**config.mk**
```make
export PLATFORM = asap7
export DESIGN_NAME = mag_operand_feeder
export DESIGN_NICKNAME = d
export VERILOG_FILES = /design/src/rtl/mag_operand_feeder.sv
export SDC_FILE = /design/constraint.sdc
export NUM_CORES = 1
export LEC_CHECK = 0
export BUFFER_PORTS_ARGS = -buffer_cell BUFx2_ASAP7_75t_R
export CORE_MARGIN = 2
export CORE_UTILIZATION = 33
export CORNER = BC
export DETAILED_ROUTE_END_ITERATION = 8
export PLACE_DENSITY = 0.58
export REMOVE_ABC_BUFFERS = 1
export SYNTH_ARGS = -nofsm -noshare
export SYNTH_HDL_FRONTEND = slang
export SYNTH_SLANG_ARGS = --single-unit
```
**constraint.sdc**
```tcl
# times in ps, capacitances in fF
create_clock -name clk -period 470 [get_ports clk]
set_clock_uncertainty 10 [all_clocks]
set_input_delay 47 -clock clk [delete_from_list [all_inputs] [get_ports clk]]
set_output_delay 47 -clock clk [all_outputs]
set_load 2 [all_outputs]
```
**src/rtl/mag_operand_feeder.sv**
```systemverilog
// mag_operand_feeder: operand FIFO that presents one x/y pair per fixed-length magnitude-core frame
module mag_operand_feeder #(
  parameter int DEPTH = 4,
  parameter int FRAME_LEN = 9
) (
  input  logic                     clk,
  input  logic                     rst_n,
  input  logic                     ena,
  input  logic                     in_valid,
  input  logic [7:0]               in_x,
  input  logic [7:0]               in_y,
  output logic                     in_ready,
  output logic [7:0]               op_x,
  output logic [7:0]               op_y,
  output logic                     op_live,
  output logic                     frame_start,
  output logic                     res_strobe,
  output logic [$clog2(DEPTH):0]   fifo_count,
  output logic [7:0]               drop_cnt
);
  localparam int AW = $clog2(DEPTH);
  localparam int CW = AW + 1;
  localparam int PW = FRAME_LEN > 1 ? $clog2(FRAME_LEN) : 1;
  localparam logic [PW-1:0] LAST = PW'(FRAME_LEN - 1);
  localparam logic [CW-1:0] FULL = CW'(DEPTH);
  logic [PW-1:0] phase;
  logic [AW-1:0] wr_ptr, rd_ptr;
  logic [15:0]   mem [DEPTH];
  logic          res_tag, wrap, push, pop, drop;
  always_comb begin
    wrap = ena && phase == LAST;
    in_ready = fifo_count != FULL;
    push = ena && in_valid && in_ready;
    drop = ena && in_valid && !in_ready;
    pop = wrap && fifo_count != '0;
    frame_start = phase == '0;
    res_strobe = frame_start && res_tag;
  end
  always_ff @(posedge clk) if (push) mem[wr_ptr] <= {in_x, in_y};
  // pop and full are both judged on pre-edge occupancy, so a push on the pop edge waits a frame
  always_ff @(posedge clk or negedge rst_n)
    if (!rst_n) begin
      phase <= '0;
      wr_ptr <= '0;
      rd_ptr <= '0;
      fifo_count <= '0;
      op_x <= '0;
      op_y <= '0;
      op_live <= 1'b0;
      res_tag <= 1'b0;
      drop_cnt <= '0;
    end else if (ena) begin
      phase <= wrap ? '0 : phase + PW'(1);
      if (push) wr_ptr <= wr_ptr + AW'(1);
      if (pop) rd_ptr <= rd_ptr + AW'(1);
      fifo_count <= fifo_count + CW'(push) - CW'(pop);
      if (wrap) begin
        res_tag <= op_live;
        op_live <= pop;
        {op_x, op_y} <= pop ? mem[rd_ptr] : 16'h0;
      end
      if (drop && drop_cnt != 8'hff) drop_cnt <= drop_cnt + 8'd1;
    end
endmodule
```
# Yosys cells after proc, flatten, opt, wreduce, memory -nomap -nowiden
# Memories as Yosys holds them, arrays and structs flattened.
# Cells that the tools add are included.
# totals
reg_bits	37
ramBits	64
input_bits	20
out_inout_bits	31
memories	1
# classes
n_addsub	6
n_eq_ne	3
muxes	4
reduce_logical	14
# memory_table
memory	depth	word_bits	read_ports	rd_ports_with_merged_regs	write_ports	line	rtl
mem	4	16	1	0	1	28	logic [15:0] mem [DEPTH];
# ops
cell	n
$mux 16	1
$add 8x1->8 const B	1
$ne 8x8->1 const B	1
$reduce_and 2->1	4
$logic_and 1x1->1	7
$add 2x1->2 const B	2
$add 4x1->4 const B	1
$eq 4x4->1 const B	1
$logic_not 4->1	1
$mux 4	1
$add 3x1->3	1
$ne 3x3->1 const B	1
$reduce_bool 3->1	1
$sub 3x1->3	1
$mux 1	2
$logic_not 1->1	1

# Logic depth before layout (Yosys ltp)
# Gate-level depths: netlist (run 1).
# depth
depth_word	5
ltp_mapped	9

# Worst setup path after synthesis (run 1)
# No wires, ideal clock.
# synth_timing
path_kind	register to register
startpoint	register fifo_count[1]
endpoint	register fifo_count[2]
setup_time_ps	14.7
arrival_ps	229.5
setup_slack_ps	215.8
path_stages_with_launch	9
period_less_slack_ps	254.2
cell_sequence	DFFASRHQNx1 > AND3x1 > OR4x1 > BUFx3 > OR2x2 > FAx1 > XNOR2x2 > AND2x2 > XNOR2x2
# synth_between
elab_chain_cells	4
word_cells_on_any_way	6
# synth_rtl
item	line	rtl
from (decl)	18	output logic [$clog2(DEPTH):0] fifo_count,
from (signal assigned)	56	fifo_count <= fifo_count + CW'(push) - CW'(pop);
$ne 3x3->1	32	in_ready = fifo_count != FULL;
$logic_and 1x1->1	33	push = ena && in_valid && in_ready;
$add 3x1->3	56	
$sub 3x1->3 (*)	56	
# Mark *: on every way between the ends. The rest lies on a longest branch, timed or not.
# A chain may end at the register's enable or synchronous reset.

# Worst setup path in the final report (run 1)
# layout_timing
startpoint	register fifo_count[2]
endpoint	register fifo_count[2]
# The elaborated chain is that of the path after synthesis.

==> results of run 1 <==
final timing paths:
check                                end  slack (ps)  depth (start not counted)
setup / recovery           fifo_count[2]         158                          9
hold / removal                 mem[1][6]           4                          2
setup reg to reg           fifo_count[2]         158                          9
hold reg to reg                  op_x[5]          29                          1
max in group asynchronous        op_x[1]         416                          1
min in group asynchronous    drop_cnt[6]           5                          1
worst max-delay path: cells and delay by family, from the launching register on:
family / cells / cell delay, ps
AND/OR/NAND/NOR: 4 / 96
flip-flops: 1 / 66
XOR/XNOR: 2 / 44
buffers and inverters: 1 / 37
AO/OA/AOI/OAI: 1 / 29
adder cells (fa/ha/maj): 1 / 16
registers in the layout (all words and copies together), names as in the netlist:
name,flops
fifo_count,3
phase,4
wr_ptr,2
res_tag,1
op_y,8
op_x,8
rd_ptr,2
op_live,1
drop_cnt,8
mem,64
routing by layer:
layer	vias up	track usage
M7	-	0
M6	0	0
M5	0	0.0111
M4	28	0.0238
M3	252	0.0977
M2	2611	0.118
M1	1836	-
through the flow:
step / instances / worst slack, ps / utilization / hold slack (ps) / cell area (µm²)
2_1_floorplan: 523 / 160 / - / 20.1 / 68.9
3_3_place_gp: 682 / 160 / 0.363 / 29.1 / 75.9
3_5_place_dp: 682 / 158 / 0.363 / 29.1 / 75.9
4_1_cts: 702 / 158 / 0.374 / 0.0272 / 78.3
5_1_grt: 708 / 151 / 0.376 / 0.0423 / 78.8
6_report: 708 / 158 / 0.376 / 3.53 / 78.8
power by group through the flow:
| stage | sequential [W] | combinational, W | clock (W) |
|---|---|---|---|
| floorplan | 0.000760 | 0.000565 | 0 |
| global placement | 0.000721 | 0.000716 | 0 |
| detailed placement | 0.000724 | 0.000720 | 0 |
| CTS | 0.000710 | 0.000724 | 0.000209 |
| global route | 0.000719 | 0.000759 | 0.000218 |
| finish | 0.000709 | 0.000720 | 0.000205 |
layout make-up:
cell class              instances  area share
multi-input cells             301       0.393
tie cells                      37      0.0205
repair buffers                 63      0.0589
flip-flops and latches        101       0.415
inverters                      84      0.0468
clock buffers                  12      0.0185
clock inverters                 4     0.00851
well taps                     106      0.0392
cells in the final DEF, fill, tap and decap left out:
cell           n
OAI22x1       16
FAx1           1
INVx1         83
BUFx3          3
BUFx4          9
OAI21x1        3
OR3x1          6
AND2x4         2
AND3x1        51
TIEHIx1       37
NOR2x1        24
BUFx12         2
OR2x2          3
AO21x1        45
INVx2          1
INVx4          1
OA211x2       19
AOI21x1       32
OA21x2         7
OA22x2         1
AND2x2         6
XNOR2x2        8
AND4x1         2
AO21x2        39
INVx6          2
CKINVDCx6p67   1
NAND2x1       22
OR4x1          8
DFFHQNx1      64
NAND3x1        1
NAND2x2        3
DFFASRHQNx1   37
BUFx2         61
XOR2x2         2
cells by family after synthesis:
logic type	Yosys count	share of synthesized area
DFF	101	0.458
xor gates and xnor gates	10	0.0225
other	1	0.000613
buffers and inverters	122	0.107
and+or+nand+nor	128	0.164
AOI/OAI and AO/OA	162	0.244
adders and majority gates	1	0.00286
==> flow_metrics.env, run 1 <==
export IMPL_status="finished clean"
export IMPL_synth_seq_cells=101
export IMPL_multiInputGateArea_um2=30.9
export IMPL_p_sw_w=0.000613
export IMPL_firstDrtPassIters=4
export IMPL_die_w_um=18.7
export IMPL_cts_buffers=9
export IMPL_p_comb_frac=0.441
export IMPL_cellPowerDensity_nw_per_um2=20700
export IMPL_wirelength_m2_um=607
export IMPL_setup_viol=0
export IMPL_clockRootBuffer="BUFx4"
export IMPL_clkSinkCount=101
export IMPL_slew_headroom=0.366
export IMPL_rr_startpoint="fifo_count[2]"
export IMPL_cp_startpoint="fifo_count[2]"
export IMPL_fin_crit_sh=0.664
export IMPL_vias=4727
export IMPL_ys_seq_area_frac=0.458
export IMPL_arrival_ps=342
export IMPL_cts_resized=0
export IMPL_yosys_top_cells_area="DFFHQNx1 (26%), DFFASRHQNx1 (20%), AND3x1 (6.3%)"
export IMPL_start_util=0.341
export IMPL_min_path_type="in -> reg"
export IMPL_wl_m3_um=697
export IMPL_critical_path_class="reg -> reg"
export IMPL_synth_ff_type="DFFHQNx1"
export IMPL_cts_setup_buffers=0
export IMPL_routed_via_density=6.68
export IMPL_total_power_w=0.00163
export IMPL_irDropWorstVdd_v=0.00560
export IMPL_io_pins=51
export IMPL_track_usage=0.0511
export IMPL_cts_tree="built"
export IMPL_port_buffers=50
export IMPL_synth_top_area_frac=0.262
export IMPL_layout_drive_gt1_share=0.282
export IMPL_fp_dieH_um=18.7
export IMPL_crit_fanout=15
export IMPL_p_leak_nw=41.4
export IMPL_hold_violations=0
export IMPL_wl_per_cell_um=2.07
export IMPL_critPathSlowestCell="DFFASRHQNx1"
export IMPL_worstSetupEndpointType="flop"
export IMPL_grt_pass1_wl_um=2280
export IMPL_diodes=0
export IMPL_place_hpwl_um=922
export IMPL_synth_most_common_cell="INVx1"
export IMPL_hp_start="in_y[6]"
export IMPL_fmax_ghz=3.21
export IMPL_synthArstFlopShare=0.366
export IMPL_cts_max_level=3
export IMPL_drv_cap=0
export IMPL_fin_nets=618
export IMPL_rsz0062_at_grt="false"
export IMPL_yosys_cell_types_count=32
export IMPL_ys_warn_count=1
export IMPL_critPathLaunchType="flop"
export IMPL_path_clk_slew_ps=23
export IMPL_finalMaxSlewViolations=0
export IMPL_min_period_ps=312
export IMPL_synthCells=525
export IMPL_insertion_delay_ps=50
export IMPL_fill_cells=1006
export IMPL_ant_nets=0
export IMPL_syn2layout_area_growth_pct=10.5
export IMPL_required_ps=500
export IMPL_grt_pass1_vias=4373
export IMPL_synthTopCellsByCount="INVx1 (83), DFFHQNx1 (64), AND3x1 (51), AO21x1 (45), AO21x2 (39)"
export IMPL_core_area_um2=209
export IMPL_drt_wl_total_um=1460
export IMPL_grt_overflow=0
export IMPL_top_layer="M5"
export IMPL_slowest_delay_ps=66
export IMPL_drc=0
export IMPL_p_int_w=0.00102
export IMPL_clockBufferDepth=2
export IMPL_power_frac_clock=0.126
export IMPL_drt_iter0_drc=75
export IMPL_seq_power_share=0.434
export IMPL_path_cells="AND3x1, OR4x1, BUFx3, OA22x2, NOR2x1, FAx1, XNOR2x2, AND2x2, XNOR2x2"
export IMPL_swShare=0.375
export IMPL_fin_tns_setup_ps=0
export IMPL_die_area_um2=350
export IMPL_holdBufCountCts=4
export IMPL_tightestPinTransition_ps=203
export IMPL_cpMostUsedCell="XNOR2x2"
export IMPL_synth_cell_area_um2=71.3
export IMPL_grt_max_degree=67
export IMPL_yosys_area_top_type="DFFHQNx1"
export IMPL_row_count=53
export IMPL_ff_latch_area_um2=32.7
export IMPL_wl_m4_um=130
export IMPL_synth_area_per_cell_um2=0.136
export IMPL_gp_congestion=0.534
(Power assumes the default switching activity.)
==> run 2: changes to the inputs <==
Settings changed: ABC_AREA set to 1, PLACE_DENSITY 0.58 to 0.6.
Clock period 470 ps to 260 ps, I/O delays scaled along.
==> run 2 against run 1 <==
Compared with the run above: the run now ends with negative hold slack unresolved; flip-flop and latch count unchanged; sequential power increased by 71%; largest cell class unchanged; critical path type unchanged; power increased by 84%; critical path depth increased by 1; cell count increased by 11%.
==> flow_metrics.env, run 2 <==
export IMPL_synthCells=549
export IMPL_drt_iter0_drc=98
export IMPL_p_leak_nw=42.7
export IMPL_fill_cells=1023
export IMPL_grt_pass1_wl_um=2240
export IMPL_grt_util_m4=0.0204
export IMPL_cts_resized=0
export IMPL_hold_violations=5
export IMPL_start_util=0.339
export IMPL_min_path_type="in -> async"
export IMPL_wl_per_cell_um=1.73
export IMPL_arrival_ps=273
export IMPL_min_period_ps=244
export IMPL_top_register="mem"
export IMPL_io_pins=51
export IMPL_gr_usage_m2=0.113
export IMPL_clkSinkCount=101
export IMPL_grt_m3_usage=0.0986
export IMPL_ys_seq_area_frac=0.462
export IMPL_timing_hold_ws_ps=-2.85
export IMPL_synthArstFlopShare=0.366
export IMPL_core_area_um2=209
export IMPL_worstSetupEndpointType="flop"
export IMPL_fin_nets=694
export IMPL_diodes=0
export IMPL_die_w_um=18.6
export IMPL_ant_nets=0
export IMPL_finalMaxSlewViolations=0
export IMPL_die_area_um2=347
export IMPL_drt_wl_total_um=1360
export IMPL_fp_dieH_um=18.6
export IMPL_timing_final_ws_setup_ps=15.6
export IMPL_p_sw_w=0.00108
export IMPL_synth_seq_cells=101
export IMPL_cts_buffers=9
export IMPL_status="complete, but fails checks"
export IMPL_slew_headroom=0.581
export IMPL_swShare=0.360
export IMPL_firstDrtPassIters=3
export IMPL_yosys_area_top_type="DFFHQNx1"
export IMPL_routed_via_density=6.00
export IMPL_cellPowerDensity_nw_per_um2=36100
export IMPL_drc=0
export IMPL_gp_congestion=0.522
export IMPL_crit_fanout=4
export IMPL_grt_busiest_layer="M2"
export IMPL_clockRootBuffer="BUFx4"
export IMPL_irDropWorstVdd_v=0.00766
export IMPL_path_clk_slew_ps=20
export IMPL_clockBufferDepth=2
export IMPL_synth_area_per_cell_um2=0.129
export IMPL_synth_cell_area_um2=70.7
export IMPL_grt_max_degree=38
export IMPL_power_frac_clock=0.144
export IMPL_grt_pass1_vias=4629
export IMPL_fmax_ghz=4.09
export IMPL_place_hpwl_um=932
export IMPL_violations="negative hold slack"
export IMPL_track_usage=0.0494
export IMPL_tightestPinTransition_ps=134
export IMPL_p_int_w=0.00193
export IMPL_yosys_cell_types_count=26
export IMPL_final_cell_mix="INVx1 (122), AO21x1 (103), BUFx2 (89)"
export IMPL_yosys_top_cells_area="DFFHQNx1 (26%), DFFASRHQNx1 (20%), AO21x1 (13%)"
export IMPL_drv_cap=0
export IMPL_vias=4701
export IMPL_largest_reg_flops=64
export IMPL_synth_ff_type="DFFHQNx1"
export IMPL_port_buffers=50
export IMPL_critical_path_class="reg -> reg"
export IMPL_syn2layout_area_growth_pct=17.9
export IMPL_row_count=53
export IMPL_dpl_worst_slack_ps=17.0
export IMPL_p_comb_frac=0.456
export IMPL_insertion_delay_ps=50
export IMPL_grt_overflow=0
export IMPL_required_ps=288
export IMPL_ys_warn_count=1
export IMPL_rsz0062_at_grt="false"
export IMPL_final_common_cell="INVx1"
export IMPL_synth_most_common_cell="INVx1"
export IMPL_synthTopCellsByCount="INVx1 (122), AO21x1 (103), DFFHQNx1 (64), NAND2x1 (56), NOR2x1 (45)"
export IMPL_critPathLaunchType="flop"
export IMPL_fin_crit_sh=0.940
export IMPL_setup_viol=0
export IMPL_seq_power_share=0.400
export IMPL_cts_max_level=3
export IMPL_cts_tree="built"
export IMPL_layout_drive_gt1_share=0.220
export IMPL_synth_top_area_frac=0.264
==> run 2: cell count changes after synthesis, sizes merged, moves of 10 or more <==
cell   previous run  this run
AND3             51         2
INV              84       125
NAND2            25        62
OAI21             3        37
AOI21            32         3
NOR2             24        47
AO21             84       103
OA211            19         0
BUF              38        24
XOR2              2        12
==> run 2: repair_timing <==
| action | 4_1_cts | 5_1_grt |
|---|---|---|
| hold buffers | 37 | 0 |
| endpoints found under the hold margin | 75 | 0 |
| setup buffers | 0 | 0 |
| endpoints found under the setup margin | 0 | 0 |
==> run 2: power groups by stage <==
stage | clock network, W | registers [W] | logic [W]
floorplan | 0 | 0.00125 | 0.00109
detailed placement | 0 | 0.00123 | 0.00137
finish | 0.000434 | 0.00121 | 0.00137
global route | 0.000458 | 0.00122 | 0.00145
global placement | 0 | 0.00123 | 0.00135
CTS | 0.000441 | 0.00121 | 0.00139
==> run 2: cell type report <==
class | instances | area (µm²) | share of cell area
Timing Repair Buffer | 101 | 7.92 | 0.0950
Tie cell | 37 | 1.62 | 0.0194
Sequential cell | 101 | 32.7 | 0.392
Tap cell | 106 | 3.09 | 0.0371
Multi-Input combinational cell | 298 | 30.1 | 0.361
Clock buffer | 16 | 2.41 | 0.0289
Inverter | 125 | 5.53 | 0.0663
==> run 2: worst paths after layout <==
kind / to / start / cells past startpoint / slack (ps)
max in group asynchronous: op_x[4] / rst_n / 2 / 212
worst max register to register: fifo_count[2] / fifo_count[2] / 10 / 16
worst max-delay path: fifo_count[2] / fifo_count[2] / 10 / 16
worst min-delay path: drop_cnt[0] / rst_n / 2 / -3
worst min register to register: drop_cnt[7] / drop_cnt[7] / 1 / 27
min in group clk: mem[2][5] / in_y[5] / 5 / 9
==> run 2: logic make-up (layout without fill, tap and decap cells) <==
group                    count (synthesis)  after routing  synth area share
AO/OA/AOI/OAI                          162            162             0.231
XOR/XNOR                                12             12            0.0272
adder cells (fa/ha/maj)                  1              1           0.00289
buffers and inverters                  149            242             0.111
flip-flops                             101            101             0.462
other                                    1             37          0.000619
AND/OR/NAND/NOR                        123            123             0.165
==> run 2: worst max-delay path, cell delays in order, from the launching register on <==
cell	delay, ps
DFFASRHQNx1	56
INVx1	16
NOR2x1	15
INVx1	14
NAND3x1	15
NAND2x1	14
AND2x2	17
FAx1	15
AO21x1	19
AO21x1	17
XOR2x2	23
==> run 2: routing by layer <==
layer / wire length, µm / part of all wire
M4: 110 / 0.081
M6: 0 / 0
M5: 21 / 0.015
M3: 643 / 0.47
M7: 0 / 0
M2: 580 / 0.43
==> run 2: metrics by stage <==
stage               area (µm²)  std cells  TNS [ps]  power [W]   util
floorplan                 69.9        561      -316    0.00234      -
global placement          78.3        731         0    0.00258  0.375
detailed placement        78.3        731         0    0.00260  0.375
finish                    83.4        784         0    0.00301  0.400
CTS                       83.4        784         0    0.00304  0.400
global route              83.4        784         0    0.00313  0.400
==> run 3: changes to the inputs <==
Settings changed: CORE_UTILIZATION 33 to 50, PLACE_DENSITY 0.6 to 0.8, REMOVE_ABC_BUFFERS 1 to not set.
==> run 3 against run 2 <==
Compared with the run above: the run now ends clean; utilization is 20 points higher; via count is 1.4% lower; clock-buffer cell count decreased by 3; worst hold slack gained 9.3 ps; sequential share of layout area grew 0.39 points; global-route usage grew 1.2 points; largest power group unchanged; final area shrank 1.0%; highest routed layer unchanged; fmax hardly changed; critical endpoint unchanged; combinational power hardly changed; register-to-register slack about the same.
==> flow_metrics.env, run 3 (same netlist as run 2, synthesis figures left out) <==
export IMPL_status="finished clean"
export IMPL_slew_headroom=0.682
export IMPL_drt_iter0_drc=107
export IMPL_diodes=0
export IMPL_top_register="mem"
export IMPL_cts_setup_buffers=0
export IMPL_grt_max_degree=35
export IMPL_start_util=0.515
export IMPL_path_clk_slew_ps=21
export IMPL_final_cell_mix="INVx1 (122), AO21x1 (103), BUFx2 (91)"
export IMPL_wl_per_cell_um=1.58
export IMPL_gp_congestion=0.550
export IMPL_syn2layout_area_growth_pct=16.7
export IMPL_fill_cells=695
export IMPL_fin_nets=696
export IMPL_largest_reg_flops=64
export IMPL_row_count=43
export IMPL_crit_fanout=3
export IMPL_cts_buffers=9
export IMPL_total_power_w=0.00297
export IMPL_tightestPinTransition_ps=102
export IMPL_critPathLaunchType="flop"
export IMPL_min_period_ps=244
export IMPL_ant_nets=0
export IMPL_hold_violations=0
export IMPL_critical_path_class="reg -> reg"
export IMPL_routed_via_density=6.05
export IMPL_port_buffers=50
export IMPL_clockRootBuffer="BUFx4"
export IMPL_layout_drive_gt1_share=0.222
export IMPL_grt_overflow=0
export IMPL_fp_dieH_um=15.9
export IMPL_place_hpwl_um=869
export IMPL_vias=4635
export IMPL_cts_resized=0
export IMPL_p_leak_nw=42.1
export IMPL_rsz0062_at_grt="false"
export IMPL_irDropWorstVdd_v=0.0116
export IMPL_worstSetupEndpointType="flop"
export IMPL_cellPowerDensity_nw_per_um2=36000
export IMPL_io_pins=51
export IMPL_fmax_ghz=4.09
export IMPL_cts_max_level=3
export IMPL_required_ps=286
export IMPL_clockBufferDepth=2
export IMPL_cts_tree="built"
export IMPL_core_area_um2=137
export IMPL_setup_viol=0
export IMPL_die_w_um=15.9
export IMPL_clkSinkCount=101
export IMPL_insertion_delay_ps=50
export IMPL_final_common_cell="INVx1"
export IMPL_holdBufCountCts=40
export IMPL_grt_pass1_vias=4390
export IMPL_firstDrtPassIters=4
export IMPL_min_path_type="in -> async"
export IMPL_arrival_ps=270
export IMPL_fin_crit_sh=0.939
export IMPL_drv_cap=0
export IMPL_grt_pass1_wl_um=2020
export IMPL_die_area_um2=252
export IMPL_finalMaxSlewViolations=0
export IMPL_track_usage=0.0609
export IMPL_drc=0
export IMPL_fin_tns_setup_ps=0
export IMPL_drt_wl_total_um=1210
-- run 3: cell count changes in the layout (fill, tap and decap cells not counted), moves of 2 or more --
cell | before | now
BUFx4f | 2 | 0
BUFx6f | 6 | 4
INVx3 | 1 | 3
BUFx2 | 89 | 91
-- run 3: area by class of cell --
type	count	area (µm²)	share of cell area
Sequential cell	101	32.7	0.396
Multi-Input combinational cell	298	30.1	0.365
Timing Repair Buffer	103	7.93	0.0961
Inverter	125	5.53	0.0670
Tap cell	86	2.51	0.0304
Clock buffer	13	1.90	0.0230
Tie cell	37	1.62	0.0196
Clock inverter	3	0.248	0.00300
-- run 3: report_power, final --
group | switching (W) | internal (W)
Clock | 0.000197 | 0.000198
Sequential | 0.000140 | 0.00106
Combinational | 0.000752 | 0.000623
Total | 0.00109 | 0.00188
-- run 3: worst max-delay path, cell delays in order, from the launching register on --
cell         delay [ps]
DFFASRHQNx1          46
NAND2x1              21
NOR2x1               15
INVx1                18
NAND3x1              16
NAND2x1              14
AND2x2               17
FAx1                 15
AO21x1               19
AO21x1               16
XOR2x2               23
-- run 3: path summary, 6_finish.rpt --
check	start	to	slack (ps)	depth (start not counted)
hold / removal	rst_n	phase[2]	6	4
max in group asynchronous	rst_n	fifo_count[2]	175	5
setup / recovery	fifo_count[0]	fifo_count[2]	16	10
min in group clk	ena	phase[0]	8	4
setup reg to reg	fifo_count[0]	fifo_count[2]	16	10
hold reg to reg	drop_cnt[7]	drop_cnt[7]	27	1
-- run 3: routing by layer --
metal / wire length [µm] / GRT usage
M7: 0 / 0
M6: 0 / 0
M5: 35 / 0.0216
M4: 111 / 0.0147
M3: 568 / 0.122
M2: 492 / 0.139
-- run 3: per-stage QoR --
step                      area (µm²)  hold WS, ps  setup WS [ps]   util  instances
after floorplan                 72.3       -0.903           3.12      -        585
after global placement          77.5         27.0           22.1  0.564        710
after detailed placement        77.5         27.1           18.1  0.564        710
after CTS                       82.5         5.02           15.0  0.601        766
after global routing            82.5         4.99           6.95  0.601        766
final                           82.5         6.44           15.7  0.601        766
